[src/rtl/mul_booth_iter_if.sv]
// ============================================================================
//  Module      : mul_booth_iter_if
//  Description : Operand / product handshake bundle for mul_booth_iter.
//                Operand side: in_valid / in_ready carrying a, b (and signed_i
//                when MUL_BOOTH_SIGNED_EN is defined).
//                Product side: out_valid / out_ready carrying c.
//                The master modport is the operand producer / product consumer.
//                The slave modport is the multiplier.
//  Config      : MUL_BOOTH_SIGNED_EN adds the signed_i operand qualifier.
//  Revision    : 1.0  initial release
// ============================================================================
`default_nettype none

interface mul_booth_iter_if #(
    parameter int BITLEN = 17
);
    logic                  in_valid;
    logic                  in_ready;
    logic [BITLEN-1:0]     a;
    logic [BITLEN-1:0]     b;
`ifdef MUL_BOOTH_SIGNED_EN
    logic                  signed_i;
`endif
    logic                  out_valid;
    logic                  out_ready;
    logic [2*BITLEN-1:0]   c;

`ifdef MUL_BOOTH_SIGNED_EN
    modport master (
        output in_valid, a, b, signed_i, out_ready,
        input  in_ready, out_valid, c
    );

    modport slave (
        input  in_valid, a, b, signed_i, out_ready,
        output in_ready, out_valid, c
    );
`else
    modport master (
        output in_valid, a, b, out_ready,
        input  in_ready, out_valid, c
    );

    modport slave (
        input  in_valid, a, b, out_ready,
        output in_ready, out_valid, c
    );
`endif

endinterface : mul_booth_iter_if

`default_nettype wire

[src/rtl/mul_booth_iter.sv]
// ============================================================================
//  Module      : mul_booth_iter
//  Description : Iterative radix-4 Booth multiplier. Operands are latched on
//                acceptance. DIGITS_PER_CYCLE Booth rows are then retired into
//                a 2*BITLEN carry-propagate accumulator each BUSY cycle. The
//                product is presented in DONE until it is taken. Only one
//                operation is in flight at a time. A new operand pair may be
//                accepted in the same cycle the previous product is taken.
//  Config      : MUL_BOOTH_SIGNED_EN adds signed_i (two's complement operands).
//                Without it, all operands are treated as unsigned.
//  Revision    : 1.0  initial release
// ============================================================================
`default_nettype none

module mul_booth_iter #(
    parameter int BITLEN           = 17,
    parameter int DIGITS_PER_CYCLE = 3
) (
    input  wire logic          clk,
    input  wire logic          rst_n,
    mul_booth_iter_if.slave    bus
);

    // ------------------------------------------------------------------------
    // Derived sizes
    // ------------------------------------------------------------------------
    localparam int NDIG = BITLEN / 2 + 1;                                  // Booth digits
    localparam int NCYC = (NDIG + DIGITS_PER_CYCLE - 1) / DIGITS_PER_CYCLE; // BUSY cycles
    localparam int PW   = 2 * BITLEN;                                      // product width
    localparam int BEXT = 2 * NDIG + 1;                                    // b_ext width
    localparam int BXW  = BEXT + 1;                                        // b_ext plus b_ext[-1]
    localparam int KW   = $clog2(NCYC * DIGITS_PER_CYCLE + 1);             // digit index width

    typedef enum logic [1:0] {
        ST_IDLE = 2'd0,
        ST_BUSY = 2'd1,
        ST_DONE = 2'd2
    } state_t;

    // ------------------------------------------------------------------------
    // State and datapath registers
    // ------------------------------------------------------------------------
    state_t             r_state;
    state_t             w_state_nxt;
    logic [BITLEN-1:0]  r_a;
    // r_bx[0] holds b_ext[-1] (always 0). r_bx[i+1] holds b_ext[i].
    logic [BXW-1:0]     r_bx;
    logic               r_sgn;
    logic [KW-1:0]      r_k;
    logic [PW-1:0]      r_acc;

    logic               w_accept;
    logic               w_last;
    logic               w_sgn_in;
    logic [BEXT-1:0]    w_b_ext;
    logic [PW-1:0]      w_aext;
    logic [PW-1:0]      w_sum;

`ifdef MUL_BOOTH_SIGNED_EN
    assign w_sgn_in = bus.signed_i;
`else
    assign w_sgn_in = 1'b0;
`endif

    // ------------------------------------------------------------------------
    // Handshake
    // ------------------------------------------------------------------------
    assign bus.in_ready  = (r_state == ST_IDLE) || ((r_state == ST_DONE) && bus.out_ready);
    assign bus.out_valid = (r_state == ST_DONE);
    assign bus.c         = r_acc;

    assign w_accept = bus.in_valid && bus.in_ready;

    // This is the last BUSY cycle once the current group reaches the top digit.
    assign w_last = (int'(r_k) + DIGITS_PER_CYCLE) >= NDIG;

    // Multiplier recoding source: b extended to 2*NDIG+1 bits.
    assign w_b_ext = {{(BEXT - BITLEN){w_sgn_in & bus.b[BITLEN-1]}}, bus.b};

    // Multiplicand extended to the full product width.
    assign w_aext = {{BITLEN{r_sgn & r_a[BITLEN-1]}}, r_a};

    // ------------------------------------------------------------------------
    // Booth row generation and accumulation for the current digit group
    // ------------------------------------------------------------------------
    // Sum DIGITS_PER_CYCLE Booth rows starting at digit r_k into the accumulator.
    always_comb begin : p_rows
        int           idx;
        logic [2:0]   trip;
        logic         neg;
        logic         two;
        logic         zero;
        logic [PW-1:0] mag;
        logic [PW-1:0] row;

        w_sum = r_acc;
        idx   = 0;
        trip  = 3'b000;
        neg   = 1'b0;
        two   = 1'b0;
        zero  = 1'b1;
        mag   = '0;
        row   = '0;

        for (int d = 0; d < DIGITS_PER_CYCLE; d++) begin
            idx  = int'(r_k) + d;
            trip = 3'(r_bx >> (2 * idx));
            neg  = 1'b0;
            two  = 1'b0;
            zero = 1'b0;

            case (trip)
                3'b001, 3'b010: begin neg = 1'b0; two = 1'b0; end   // +A
                3'b011:         begin neg = 1'b0; two = 1'b1; end   // +2A
                3'b100:         begin neg = 1'b1; two = 1'b1; end   // -2A
                3'b101, 3'b110: begin neg = 1'b1; two = 1'b0; end   // -A
                default:        zero = 1'b1;                        // 000 / 111 -> 0
            endcase

            mag = two ? (w_aext << 1) : w_aext;
            // Negative rows use one's complement here. The +1 is added at the row LSB below.
            row = neg ? ~mag : mag;

            // Digits past the top of the recoding contribute nothing.
            if (idx < NDIG && !zero) begin
                w_sum = w_sum + (row << (2 * idx)) + (PW'(neg) << (2 * idx));
            end
        end
    end

    // ------------------------------------------------------------------------
    // FSM
    // ------------------------------------------------------------------------
    // State register. Reset discards any operation in flight.
    always_ff @(posedge clk or negedge rst_n) begin
        if (!rst_n) begin
            r_state <= ST_IDLE;
        end else begin
            r_state <= w_state_nxt;
        end
    end

    // Next-state logic: IDLE/DONE accept into BUSY, BUSY runs NCYC cycles, DONE waits on out_ready.
    always_comb begin
        w_state_nxt = r_state;
        case (r_state)
            ST_IDLE: begin
                if (w_accept) begin
                    w_state_nxt = ST_BUSY;
                end
            end
            ST_BUSY: begin
                if (w_last) begin
                    w_state_nxt = ST_DONE;
                end
            end
            ST_DONE: begin
                if (w_accept) begin
                    w_state_nxt = ST_BUSY;
                end else if (bus.out_ready) begin
                    w_state_nxt = ST_IDLE;
                end
            end
            default: w_state_nxt = ST_IDLE;
        endcase
    end

    // ------------------------------------------------------------------------
    // Datapath registers
    // ------------------------------------------------------------------------
    // Latch operands and clear the accumulator on accept. Retire one digit group per BUSY cycle.
    always_ff @(posedge clk or negedge rst_n) begin
        if (!rst_n) begin
            r_a   <= '0;
            r_bx  <= '0;
            r_sgn <= 1'b0;
            r_k   <= '0;
            r_acc <= '0;
        end else if (w_accept) begin
            r_a   <= bus.a;
            r_bx  <= {w_b_ext, 1'b0};
            r_sgn <= w_sgn_in;
            r_k   <= '0;
            r_acc <= '0;
        end else if (r_state == ST_BUSY) begin
            r_acc <= w_sum;
            r_k   <= r_k + KW'(DIGITS_PER_CYCLE);
        end
    end

endmodule : mul_booth_iter

`default_nettype wire

[src/flat_wrapper.sv]
// flat-port wrapper written by rule: the top's interface ports become plain ports
module mul_booth_iter_flat 
#(
    parameter int BITLEN           = 17,
    parameter int DIGITS_PER_CYCLE = 3
)
  (clk, rst_n, bus_in_valid, bus_a, bus_b, bus_out_ready, bus_in_ready, bus_out_valid, bus_c);
  mul_booth_iter_if #(.BITLEN(BITLEN)) bus_i ();
  input  wire logic clk;
  input  wire logic rst_n;
  input wire logic [$bits(bus_i.in_valid)-1:0] bus_in_valid;
  input wire logic [$bits(bus_i.a)-1:0] bus_a;
  input wire logic [$bits(bus_i.b)-1:0] bus_b;
  input wire logic [$bits(bus_i.out_ready)-1:0] bus_out_ready;
  output wire logic [$bits(bus_i.in_ready)-1:0] bus_in_ready;
  output wire logic [$bits(bus_i.out_valid)-1:0] bus_out_valid;
  output wire logic [$bits(bus_i.c)-1:0] bus_c;
  assign bus_i.in_valid = bus_in_valid;
  assign bus_i.a = bus_a;
  assign bus_i.b = bus_b;
  assign bus_i.out_ready = bus_out_ready;
  assign bus_in_ready = bus_i.in_ready;
  assign bus_out_valid = bus_i.out_valid;
  assign bus_c = bus_i.c;
  mul_booth_iter #(.BITLEN(BITLEN), .DIGITS_PER_CYCLE(DIGITS_PER_CYCLE)) u_core (.clk(clk), .rst_n(rst_n), .bus(bus_i));
endmodule
[config.mk]
export PLATFORM = ihp-sg13g2
export DESIGN_NAME = mul_booth_iter_flat
export DESIGN_NICKNAME = d
export VERILOG_FILES = /design/src/rtl/mul_booth_iter_if.sv /design/src/rtl/mul_booth_iter.sv /design/src/flat_wrapper.sv
export SDC_FILE = /design/constraint.sdc
export NUM_CORES = 1
export LEC_CHECK = 0
export BUFFER_PORTS_ARGS = -buffer_cell sg13g2_buf_2
export CAP_MARGIN = 15
export CORE_MARGIN = 22
export CORE_UTILIZATION = 40
export CTS_CLUSTER_DIAMETER = 30
export DETAILED_ROUTE_END_ITERATION = 6
export GPL_ROUTABILITY_DRIVEN = 0
export HOLD_SLACK_MARGIN = 0.12
export SLEW_MARGIN = 5
export SYNTH_ARGS = -nofsm -noshare
export SYNTH_HDL_FRONTEND = slang
export SYNTH_SLANG_ARGS = --single-unit
export TNS_END_PERCENT = 30
[constraint.sdc]
create_clock -name clk -period 15.69 [get_ports clk]
set_input_delay 0.7845 -clock clk [delete_from_list [all_inputs] [get_ports clk]]
set_output_delay 0.7845 -clock clk [all_outputs]
set_load 0.005 [all_outputs]
==> flow_summary.json, run 1 <==
{
  "wl_metal3_um": 43600,
  "violations": "max-fanout violations",
  "pin_count": 74,
  "ys_types": 40,
  "cts_tree": "built",
  "worst_pin_slew_ns": 0.752,
  "synthTopCellsByCount": "329 x nand2_1, 284 x o21ai_1, 283 x buf_1",
  "core_area_mm2": 0.0834,
  "criticalPathCategory": "reg2reg",
  "synthTopCellsByArea": "dfrbpq_1 11%, xnor2_1 8.5%, o21ai_1 7.6%, nand2_1 7.1%, buf_1 6.1%",
  "worst_slack_ns": 7.83,
  "htree_levels": 4,
  "startpoint_type": "register",
  "drv_slew": 0,
  "rsz0062_at_grt": "no",
  "dp_slack_ns": 8.03,
  "postCtsHoldBufs": 0,
  "synth_area_mm2": 0.0338,
  "insertion_delay_ns": 0.27,
  "via_count": 21400,
  "layout.nets": 2944,
  "wl_um": 94300,
  "critPathMaxStageDelay_ns": 0.43,
  "crit_path_frequent_cell": "a221oi_1",
  "place.detailed.hpwl_um": 78500,
  "final.setup.tns_ns": 0,
  "drv_fanout": 1,
  "dieArea_mm2": 0.112,
  "first_iter_violations": 1916,
  "yosys.area.top_type": "dfrbpq_1",
  "synth_top_area_share_pct": 10.7,
  "initial_core_util_pct": 40.6,
  "setup_viol": 0,
  "grt_max_degree": 17,
  "wire_per_inst_um": 32.4,
  "worstHoldPathType": "reg2reg",
  "wl_metal2_um": 40300,
  "tap_cells": 0,
  "avgSynthCellArea_um2": 11.3,
  "antenna_cells": 0,
  "clock_skew_ns": 0.0518,
  "hold_viol": 0,
  "synth_top_flop_cell": "dfrbpq_1",
  "grt_pass1_vias": 20100,
  "cts_resized": 0,
  "timing.final.crit_period_ns": 7.86,
  "synthCells": 3005,
  "clk_pin_slew_ns": 0.03,
  "yosysWarnings": 1,
  "drive_above_1_share_pct": 4.85,
  "cts.sinks": 74,
  "drcViolationCount": 0,
  "dr.pass1.iters": 5,
  "track_usage_pct": 10.7,
  "crit_path_max_fanout": 8,
  "max_freq_ghz": 0.127,
  "vias_per_cell": 7.35,
  "reg2reg_slack_ns": 7.83,
  "ys_seq_elements": 74,
  "die_x_um": 335,
  "synth_fp_nets": 3043,
  "n_fill_cell": 5589,
  "area_growth_pct": -2.38,
  "clockBufferDepth": 2,
  "cp-end-kind": "register",
  "final.period_utilization_pct": 50.1,
  "synth.most_common_cell": "nand2_1",
  "postCtsSetupBuffers": 0,
  "dr_wl_metal4_um": 9890,
  "synth-seq-area-share_pct": 10.7,
  "ant_nets": 0,
  "grt-ovfl-total": 0,
  "status": "finished with violations",
  "arrival_ns": 7.99,
  "port_buffers": 73,
  "num_rows": 76,
  "maxCapViolations": 0,
  "slowest_stage": "a221oi_1",
  "crit_required_ns": 15.83,
  "antenna_found_initial": 0,
  "cts-root-buf": "buf_16",
  "numCtsBuffers": 17,
  "die_h_um": 335,
  "grt_first_pass_wirelength_um": 140000,
  "slew_headroom_pct": 70.0
}
[critical path: cells and delay by family (launching register included)]
family	cells	cell delay [ns]
XOR/XNOR	4	0.89
AO/OA/AOI/OAI	17	3.89
multiplexers	5	1.15
AND/OR/NAND/NOR	9	1.18
buffers and inverters	2	0.40
flip-flops	1	0.25
[kinds of logic after synthesis]
group / count (synthesis) / synth area share, %
AOI/OAI and AO/OA: 774 / 23.9
buffers and inverters: 511 / 13.1
and+or+nand+nor: 1267 / 33.2
xor gates and xnor gates: 241 / 10.3
muxes: 138 / 8.78
DFF: 74 / 10.7
[state kept, by name, summed over array words and instances (netlist names)]
register,count
u_core.r_bx,17
u_core.r_a,17
u_core.bus.c,34
u_core.r_state,2
u_core.r_k,4
[metal layers]
metal	part of all wire [%]	vias up	track usage (%)
Metal2	43	9910	24.1
Metal4	10	54	1.35
Metal3	46	1164	18.0
Metal1	-	10300	-
Metal5	0.53	-	0.0517
[layout by cell type (no fill, tap or decap), types with 8 or more instances in the layout]
cell type,instances
nand2_1,329
and3_1,35
nor2b_1,21
a221oi_1,98
xnor2_1,198
inv_1,93
dfrbpq_1,74
or3_1,31
a21oi_1,215
buf_1,231
nand3_1,151
nor2_1,271
a21oi_2,14
mux2_1,110
nand4_1,46
a22oi_1,80
nor3_2,11
nand3b_1,16
nand2b_1,54
nor4_2,8
and4_1,19
or4_1,14
nor4_1,29
buf_16,17
and2_1,90
o21ai_1,284
buf_2,73
or2_1,50
nor3_1,81
xor2_1,43
mux4_1,23
a21o_1,83
[path summary, 6_finish.rpt]
| path | startpoint | endpoint | depth (start not counted) |
|---|---|---|---|
| setup / recovery | u_core.r_k[0]$_DFFE_PN0P_ | u_core.bus.c[33]$_DFFE_PN0P_ | 37 |
| hold / removal | u_core.bus.c[22]$_DFFE_PN0P_ | u_core.bus.c[22]$_DFFE_PN0P_ | 2 |
| setup reg to reg | u_core.r_k[0]$_DFFE_PN0P_ | u_core.bus.c[33]$_DFFE_PN0P_ | 37 |
| hold reg to reg | u_core.bus.c[22]$_DFFE_PN0P_ | u_core.bus.c[22]$_DFFE_PN0P_ | 2 |
| max in group asynchronous | rst_n | u_core.bus.c[9]$_DFFE_PN0P_ | 4 |
| min in group asynchronous | rst_n | u_core.bus.c[25]$_DFFE_PN0P_ | 1 |
[final cells by class]
cell class              instances  area, µm²  area share (%)
inverters                      89        488            1.48
repair buffers                304       2340            7.08
flip-flops and latches         74       3630            11.0
multi-input cells            2420      25800            78.0
clock inverters                 6       32.7          0.0989
clock buffers                  17        771            2.33
[per-stage QoR]
stage / cells / hold slack (ns) / util [%] / cell area [µm²]
2_1_floorplan: 3005 / 0.299 / - / 33800
3_3_place_gp: 2887 / 0.290 / 38.6 / 32200
3_5_place_dp: 2887 / 0.301 / 38.6 / 32200
4_1_cts: 2910 / 0.308 / 39.6 / 33000
5_1_grt: 2910 / 0.327 / 39.6 / 33000
6_report: 2910 / 0.305 / 39.6 / 33000
Power of run 1 is left out: the tool's default activity adds up to more than one toggle a clock period on the data nets, which glitch-free logic cannot reach.
==> inputs of run 2 (changes only) <==
Clock period 15.69 ns to 7 ns, I/O delays scaled along.
==> run 2 against run 1 <==
  * The flow still finishes with violations (max-fanout violations)
  * Routed wire length grew 1.4%
  * First-iteration DRC count down 6.3%
  * Critical path type unchanged
  * Final cell count grew 5.4%
  * Largest cell class unchanged
  * Register-to-register slack got worse by 7.5 ns
  * Flip-flop and latch count is the same
  * Sequential share of layout area down 0.45 points
  * Via count is 2.7% higher
  * Die area did not move
  * Clock skew fell by 0.013 ns
==> flow_summary.json, run 2 (synthesis gave the netlist of run 1 again) <==
{
  "status": "finished with violations",
  "violations": "max-fanout violations",
  "post-place-cells": 2950,
  "drcViolationCount": 0,
  "ant_nets": 0,
  "r2r_end": "u_core.bus.c[33]$_DFFE_PN0P_",
  "dieArea_mm2": 0.112,
  "final.period_utilization_pct": 95.1,
  "antenna_found_initial": 0,
  "dp_slack_ns": -0.0890,
  "cts-root-buf": "buf_16",
  "worstHoldPathType": "in2reg",
  "num_rows": 76,
  "final_cell_mix": "341 x buf_1, 328 x nand2_1, 284 x o21ai_1, 268 x nor2_1, 207 x a21oi_1",
  "cp-end-kind": "register",
  "clockBufferDepth": 2,
  "drv_slew": 0,
  "crit_path_max_fanout": 8,
  "initial_core_util_pct": 40.6,
  "numCtsBuffers": 17,
  "die_x_um": 335,
  "grt_max_degree": 17,
  "wl_um": 95600,
  "cpLargestDelayFamily": "simple AND/OR/NAND/NOR gates",
  "htree_levels": 4,
  "via_count": 22000,
  "drv_fanout": 1,
  "grt_first_pass_wirelength_um": 141000,
  "drive_above_1_share_pct": 6.94,
  "critPathMaxStageDelay_ns": 0.30,
  "hold_viol": 0,
  "reg2reg_slack_ns": 0.35,
  "pin_count": 74,
  "maxCapViolations": 0,
  "vias_per_cell": 7.16,
  "mostFrequentLayoutCell": "buf_1",
  "tap_cells": 0,
  "area_growth_pct": 1.82,
  "antenna_cells": 0,
  "slew_headroom_pct": 75.2,
  "grt_pass1_vias": 20200,
  "arrival_ns": 6.76,
  "core_area_mm2": 0.0834,
  "r2r-start": "u_core.r_k[0]$_DFFE_PN0P_",
  "worst_pin_slew_ns": 0.621,
  "cts.sinks": 74,
  "max_freq_ghz": 0.150,
  "startpoint_type": "register",
  "hold_end": "u_core.r_a[6]$_DFFE_PN0P_",
  "postCtsHoldBufs": 0,
  "crit_required_ns": 7.10,
  "timing.final.crit_period_ns": 6.65,
  "port_buffers": 73,
  "worst_slack_ns": 0.346,
  "die_h_um": 335,
  "hold_ws_ns": 0.289,
  "criticalPathCategory": "reg2reg",
  "clk_pin_slew_ns": 0.03,
  "setup_viol": 0,
  "slowest_stage": "or4_1",
  "finalNonFillerCells": 3068,
  "track_usage_pct": 10.7,
  "path_buf_inv": 11,
  "dr.pass1.iters": 5,
  "clock_skew_ns": 0.0389,
  "reg2reg_depth": 46,
  "largest_reg_flops": 34,
  "first_iter_violations": 1795,
  "hold_start": "bus_a[6]",
  "cts_tree": "built",
  "insertion_delay_ns": 0.25,
  "grt-ovfl-total": 0,
  "whs_path_depth": 2,
  "place.detailed.hpwl_um": 79000,
  "layout.nets": 3102,
  "wire_per_inst_um": 31.2
}
[run 2: worst max path at each step]
| stage | from | endpoint | slack [ns] | depth (start not counted) |
|---|---|---|---|---|
| 6_report | u_core.r_k[0]$_DFFE_PN0P_ | u_core.bus.c[33]$_DFFE_PN0P_ | 0.35 | 46 |
| 3_3_place_gp | u_core.r_k[0]$_DFFE_PN0P_ | u_core.bus.c[33]$_DFFE_PN0P_ | 0.03 | 41 |
| 4_1_cts | u_core.r_k[0]$_DFFE_PN0P_ | u_core.bus.c[33]$_DFFE_PN0P_ | 0.003 | 40 |
| 3_5_place_dp | u_core.r_k[0]$_DFFE_PN0P_ | u_core.bus.c[33]$_DFFE_PN0P_ | -0.09 | 39 |
| 2_1_floorplan | u_core.r_k[0]$_DFFE_PN0P_ | u_core.bus.c[33]$_DFFE_PN0P_ | 1.16 | 48 |
| 5_1_grt | u_core.r_k[0]$_DFFE_PN0P_ | u_core.bus.c[33]$_DFFE_PN0P_ | -0.07 | 45 |
[run 2: final cells by class]
| type | count | area, µm² |
|---|---|---|
| clock buffer | 17 | 771 |
| clock inverter | 6 | 32.7 |
| fill | 5502 | 49000 |
| inverter | 89 | 488 |
| multi-input combinational | 2420 | 25900 |
| sequential | 74 | 3630 |
| timing repair buffer | 462 | 3660 |
[run 2: worst register-to-register path, delay by kind of cell (launching register included)]
| kind | cells | stage delay, ns |
|---|---|---|
| AND/OR/NAND/NOR | 17 | 2.15 |
| AO/OA/AOI/OAI | 13 | 1.78 |
| flip-flops | 1 | 0.23 |
| buffers and inverters | 11 | 1.47 |
| multiplexers | 5 | 0.91 |
[run 2: routing by layer]
metal   routed length (µm)  track usage, %  vias to the layer above
Metal1                   -               -                    10600
Metal2               41700            24.4                    10200
Metal3               44000            18.0                     1160
Metal4                9520            1.04                       24
Metal5                 333          0.0608                        -
[run 2: what timing repair did]
action / in CTS / in global routing
gates resized for setup: 2 / 40
endpoints found under the hold margin: 0 / 0
setup buffers: 5 / 90
endpoints found under the setup margin: 2 / 12
pin swaps: 3 / 63
[run 2: stage by stage]
| stage | instance area [µm²] | setup TNS (ns) | utilization [%] |
|---|---|---|---|
| 3_5_place_dp | 32700 | -0.0890 | 39.2 |
| 3_3_place_gp | 32700 | 0 | 39.2 |
| 5_1_grt | 34500 | -0.127 | 41.3 |
| 2_1_floorplan | 33800 | 0 | - |
| 4_1_cts | 33600 | 0 | 40.2 |
| 6_report | 34500 | 0 | 41.3 |
Power of run 2 is left out for the same reason.
==> inputs of run 3 (changes only) <==
Settings changed: BUFFER_PORTS_ARGS -buffer_cell sg13g2_buf_2 to unset, DONT_BUFFER_PORTS set to 1, GPL_ROUTABILITY_DRIVEN 0 to unset, RECOVER_POWER set to 25.
==> run 3 against run 2 <==
  * The flow still finishes with violations (max-fanout violations)
  * Die area unchanged
  * Core utilization fell by 0.90 points
  * Non-clock buffer count decreased by 79
  * Sequential share of layout area rose by 0.24 points
  * Setup slack better by 0.041 ns
  * Via count is 1.3% lower
  * Clock skew fell by 0.018 ns
  * Final cell count shrank 2.6%
  * Maximum frequency is 0.61% higher
  * Critical path depth is 5 lower
  * Highest routed layer unchanged
==> flow_summary.json, run 3 (synthesis gave the netlist of run 1 again) <==
{
  "status": "finished with violations",
  "violations": "max-fanout violations",
  "dp_slack_ns": -0.0774,
  "insertion_delay_ns": 0.24,
  "final.period_utilization_pct": 94.5,
  "crit_required_ns": 7.11,
  "place_congestion": 0.615,
  "worst_slack_ns": 0.387,
  "via_count": 21700,
  "track_usage_pct": 10.8,
  "n_fill_cell": 5572,
  "reg2reg_depth": 41,
  "slew_headroom_pct": 77.3,
  "ant_nets": 0,
  "drcViolationCount": 0,
  "numCtsBuffers": 17,
  "hold_viol": 0,
  "vias_per_cell": 7.25,
  "largest_reg_flops": 34,
  "reg2reg_slack_ns": 0.39,
  "crit_path_max_fanout": 7,
  "startpoint_type": "register",
  "cts_tree": "built",
  "pin_count": 74,
  "die_x_um": 335,
  "cts-root-buf": "buf_16",
  "worst_pin_slew_ns": 0.569,
  "cts.sinks": 74,
  "layout.nets": 3023,
  "wl_um": 95800,
  "multi_input_area_mm2": 0.0259,
  "clockBufferDepth": 2,
  "clock_skew_ns": 0.0208,
  "r2r-start": "u_core.r_k[0]$_DFFE_PN0P_",
  "critPathMaxStageDelay_ns": 0.30,
  "first_iter_violations": 1887,
  "clk_pin_slew_ns": 0.03,
  "r2r_end": "u_core.bus.c[33]$_DFFE_PN0P_",
  "area_growth_pct": -0.407,
  "wire_per_inst_um": 32.0,
  "place.detailed.hpwl_um": 78800,
  "grt_first_pass_wirelength_um": 141000,
  "max_freq_ghz": 0.151,
  "tap_cells": 0,
  "grt_pass1_vias": 20000,
  "drive_above_1_share_pct": 4.25,
  "port_buffers": 0,
  "antenna_found_initial": 0,
  "setup_viol": 0,
  "arrival_ns": 6.72,
  "worstHoldPathType": "in2async",
  "final_cell_mix": "346 x buf_1, 326 x nand2_1, 284 x o21ai_1, 269 x nor2_1, 211 x a21oi_1",
  "num_rows": 76,
  "htree_levels": 4,
  "grt-ovfl-total": 0,
  "maxCapViolations": 0,
  "cpLargestDelayFamily": "compound AO/OA/AOI/OAI gates",
  "grt_max_degree": 75,
  "dieArea_mm2": 0.112,
  "criticalPathCategory": "reg2reg",
  "drv_fanout": 1,
  "antenna_cells": 0,
  "register_area_mm2": 0.00363,
  "slowest_stage": "mux4_1",
  "mostFrequentLayoutCell": "buf_1",
  "initial_core_util_pct": 40.6,
  "die_h_um": 335,
  "drv_slew": 0,
  "timing.final.crit_period_ns": 6.61,
  "path_buf_inv": 6,
  "cp-end-kind": "register",
  "dr.pass1.iters": 5,
  "core_area_mm2": 0.0834
}
==> run 3: cell types whose count changed in the layout (fill, tap and decap cells not counted), moves of 4 or more <==
cell     change
a21oi_2      -4
buf_2       -80
buf_1        +5
a21oi_1      +4
==> run 3: layout make-up <==
cell class / instances / share of cell area [%]
clock buffer: 17 / 2.29
clock inverter: 6 / 0.0969
inverter: 89 / 1.45
multi-input combinational: 2420 / 76.8
sequential: 74 / 10.8
timing repair buffer: 383 / 8.61
==> run 3: worst max-delay path by stage <==
| stage | start | to | slack, ns | cells after the start |
|---|---|---|---|---|
| final | u_core.r_k[0]$_DFFE_PN0P_ | u_core.bus.c[33]$_DFFE_PN0P_ | 0.39 | 41 |
| after global routing | u_core.r_k[0]$_DFFE_PN0P_ | u_core.bus.c[32]$_DFFE_PN0P_ | -0.08 | 43 |
| after CTS | u_core.r_k[0]$_DFFE_PN0P_ | u_core.bus.c[33]$_DFFE_PN0P_ | 0.003 | 38 |
| after detailed placement | u_core.r_k[0]$_DFFE_PN0P_ | u_core.bus.c[33]$_DFFE_PN0P_ | -0.08 | 37 |
| after global placement | u_core.r_k[0]$_DFFE_PN0P_ | u_core.bus.c[33]$_DFFE_PN0P_ | 0.16 | 39 |
| after floorplan | u_core.r_k[0]$_DFFE_PN0P_ | u_core.bus.c[33]$_DFFE_PN0P_ | 1.16 | 48 |
==> run 3: routing by layer <==
metal	routed length [µm]	track usage, %	vias to the layer above	part of all wire, %
Metal5	332	0.0334	-	0.35
Metal1	-	-	10400	-
Metal4	9910	1.41	35	10
Metal2	42000	24.8	10100	44
Metal3	43600	17.8	1153	45
==> run 3: what timing repair did <==
action | CTS | global route
endpoints found under the setup margin | 3 | 13
cloned | 0 | 0
resized for setup | 0 | 32
pin swaps | 3 | 61
hold buffers | 0 | 0
setup buffers | 4 | 100
==> run 3: through the flow <==
stage                     hold WS, ns  TNS, ns  util [%]  instances  cell area, µm²
final                           0.230        0      40.4       2989           33700
after global routing            0.150   -0.146      40.4       2989           33700
after CTS                       0.137        0      39.3       2889           32800
after detailed placement        0.308   -0.125      38.3       2862           31900
after global placement          0.309        0      38.3       2862           31900
after floorplan                 0.299        0         -       3005           33800
Power of run 3 is left out for the same reason.
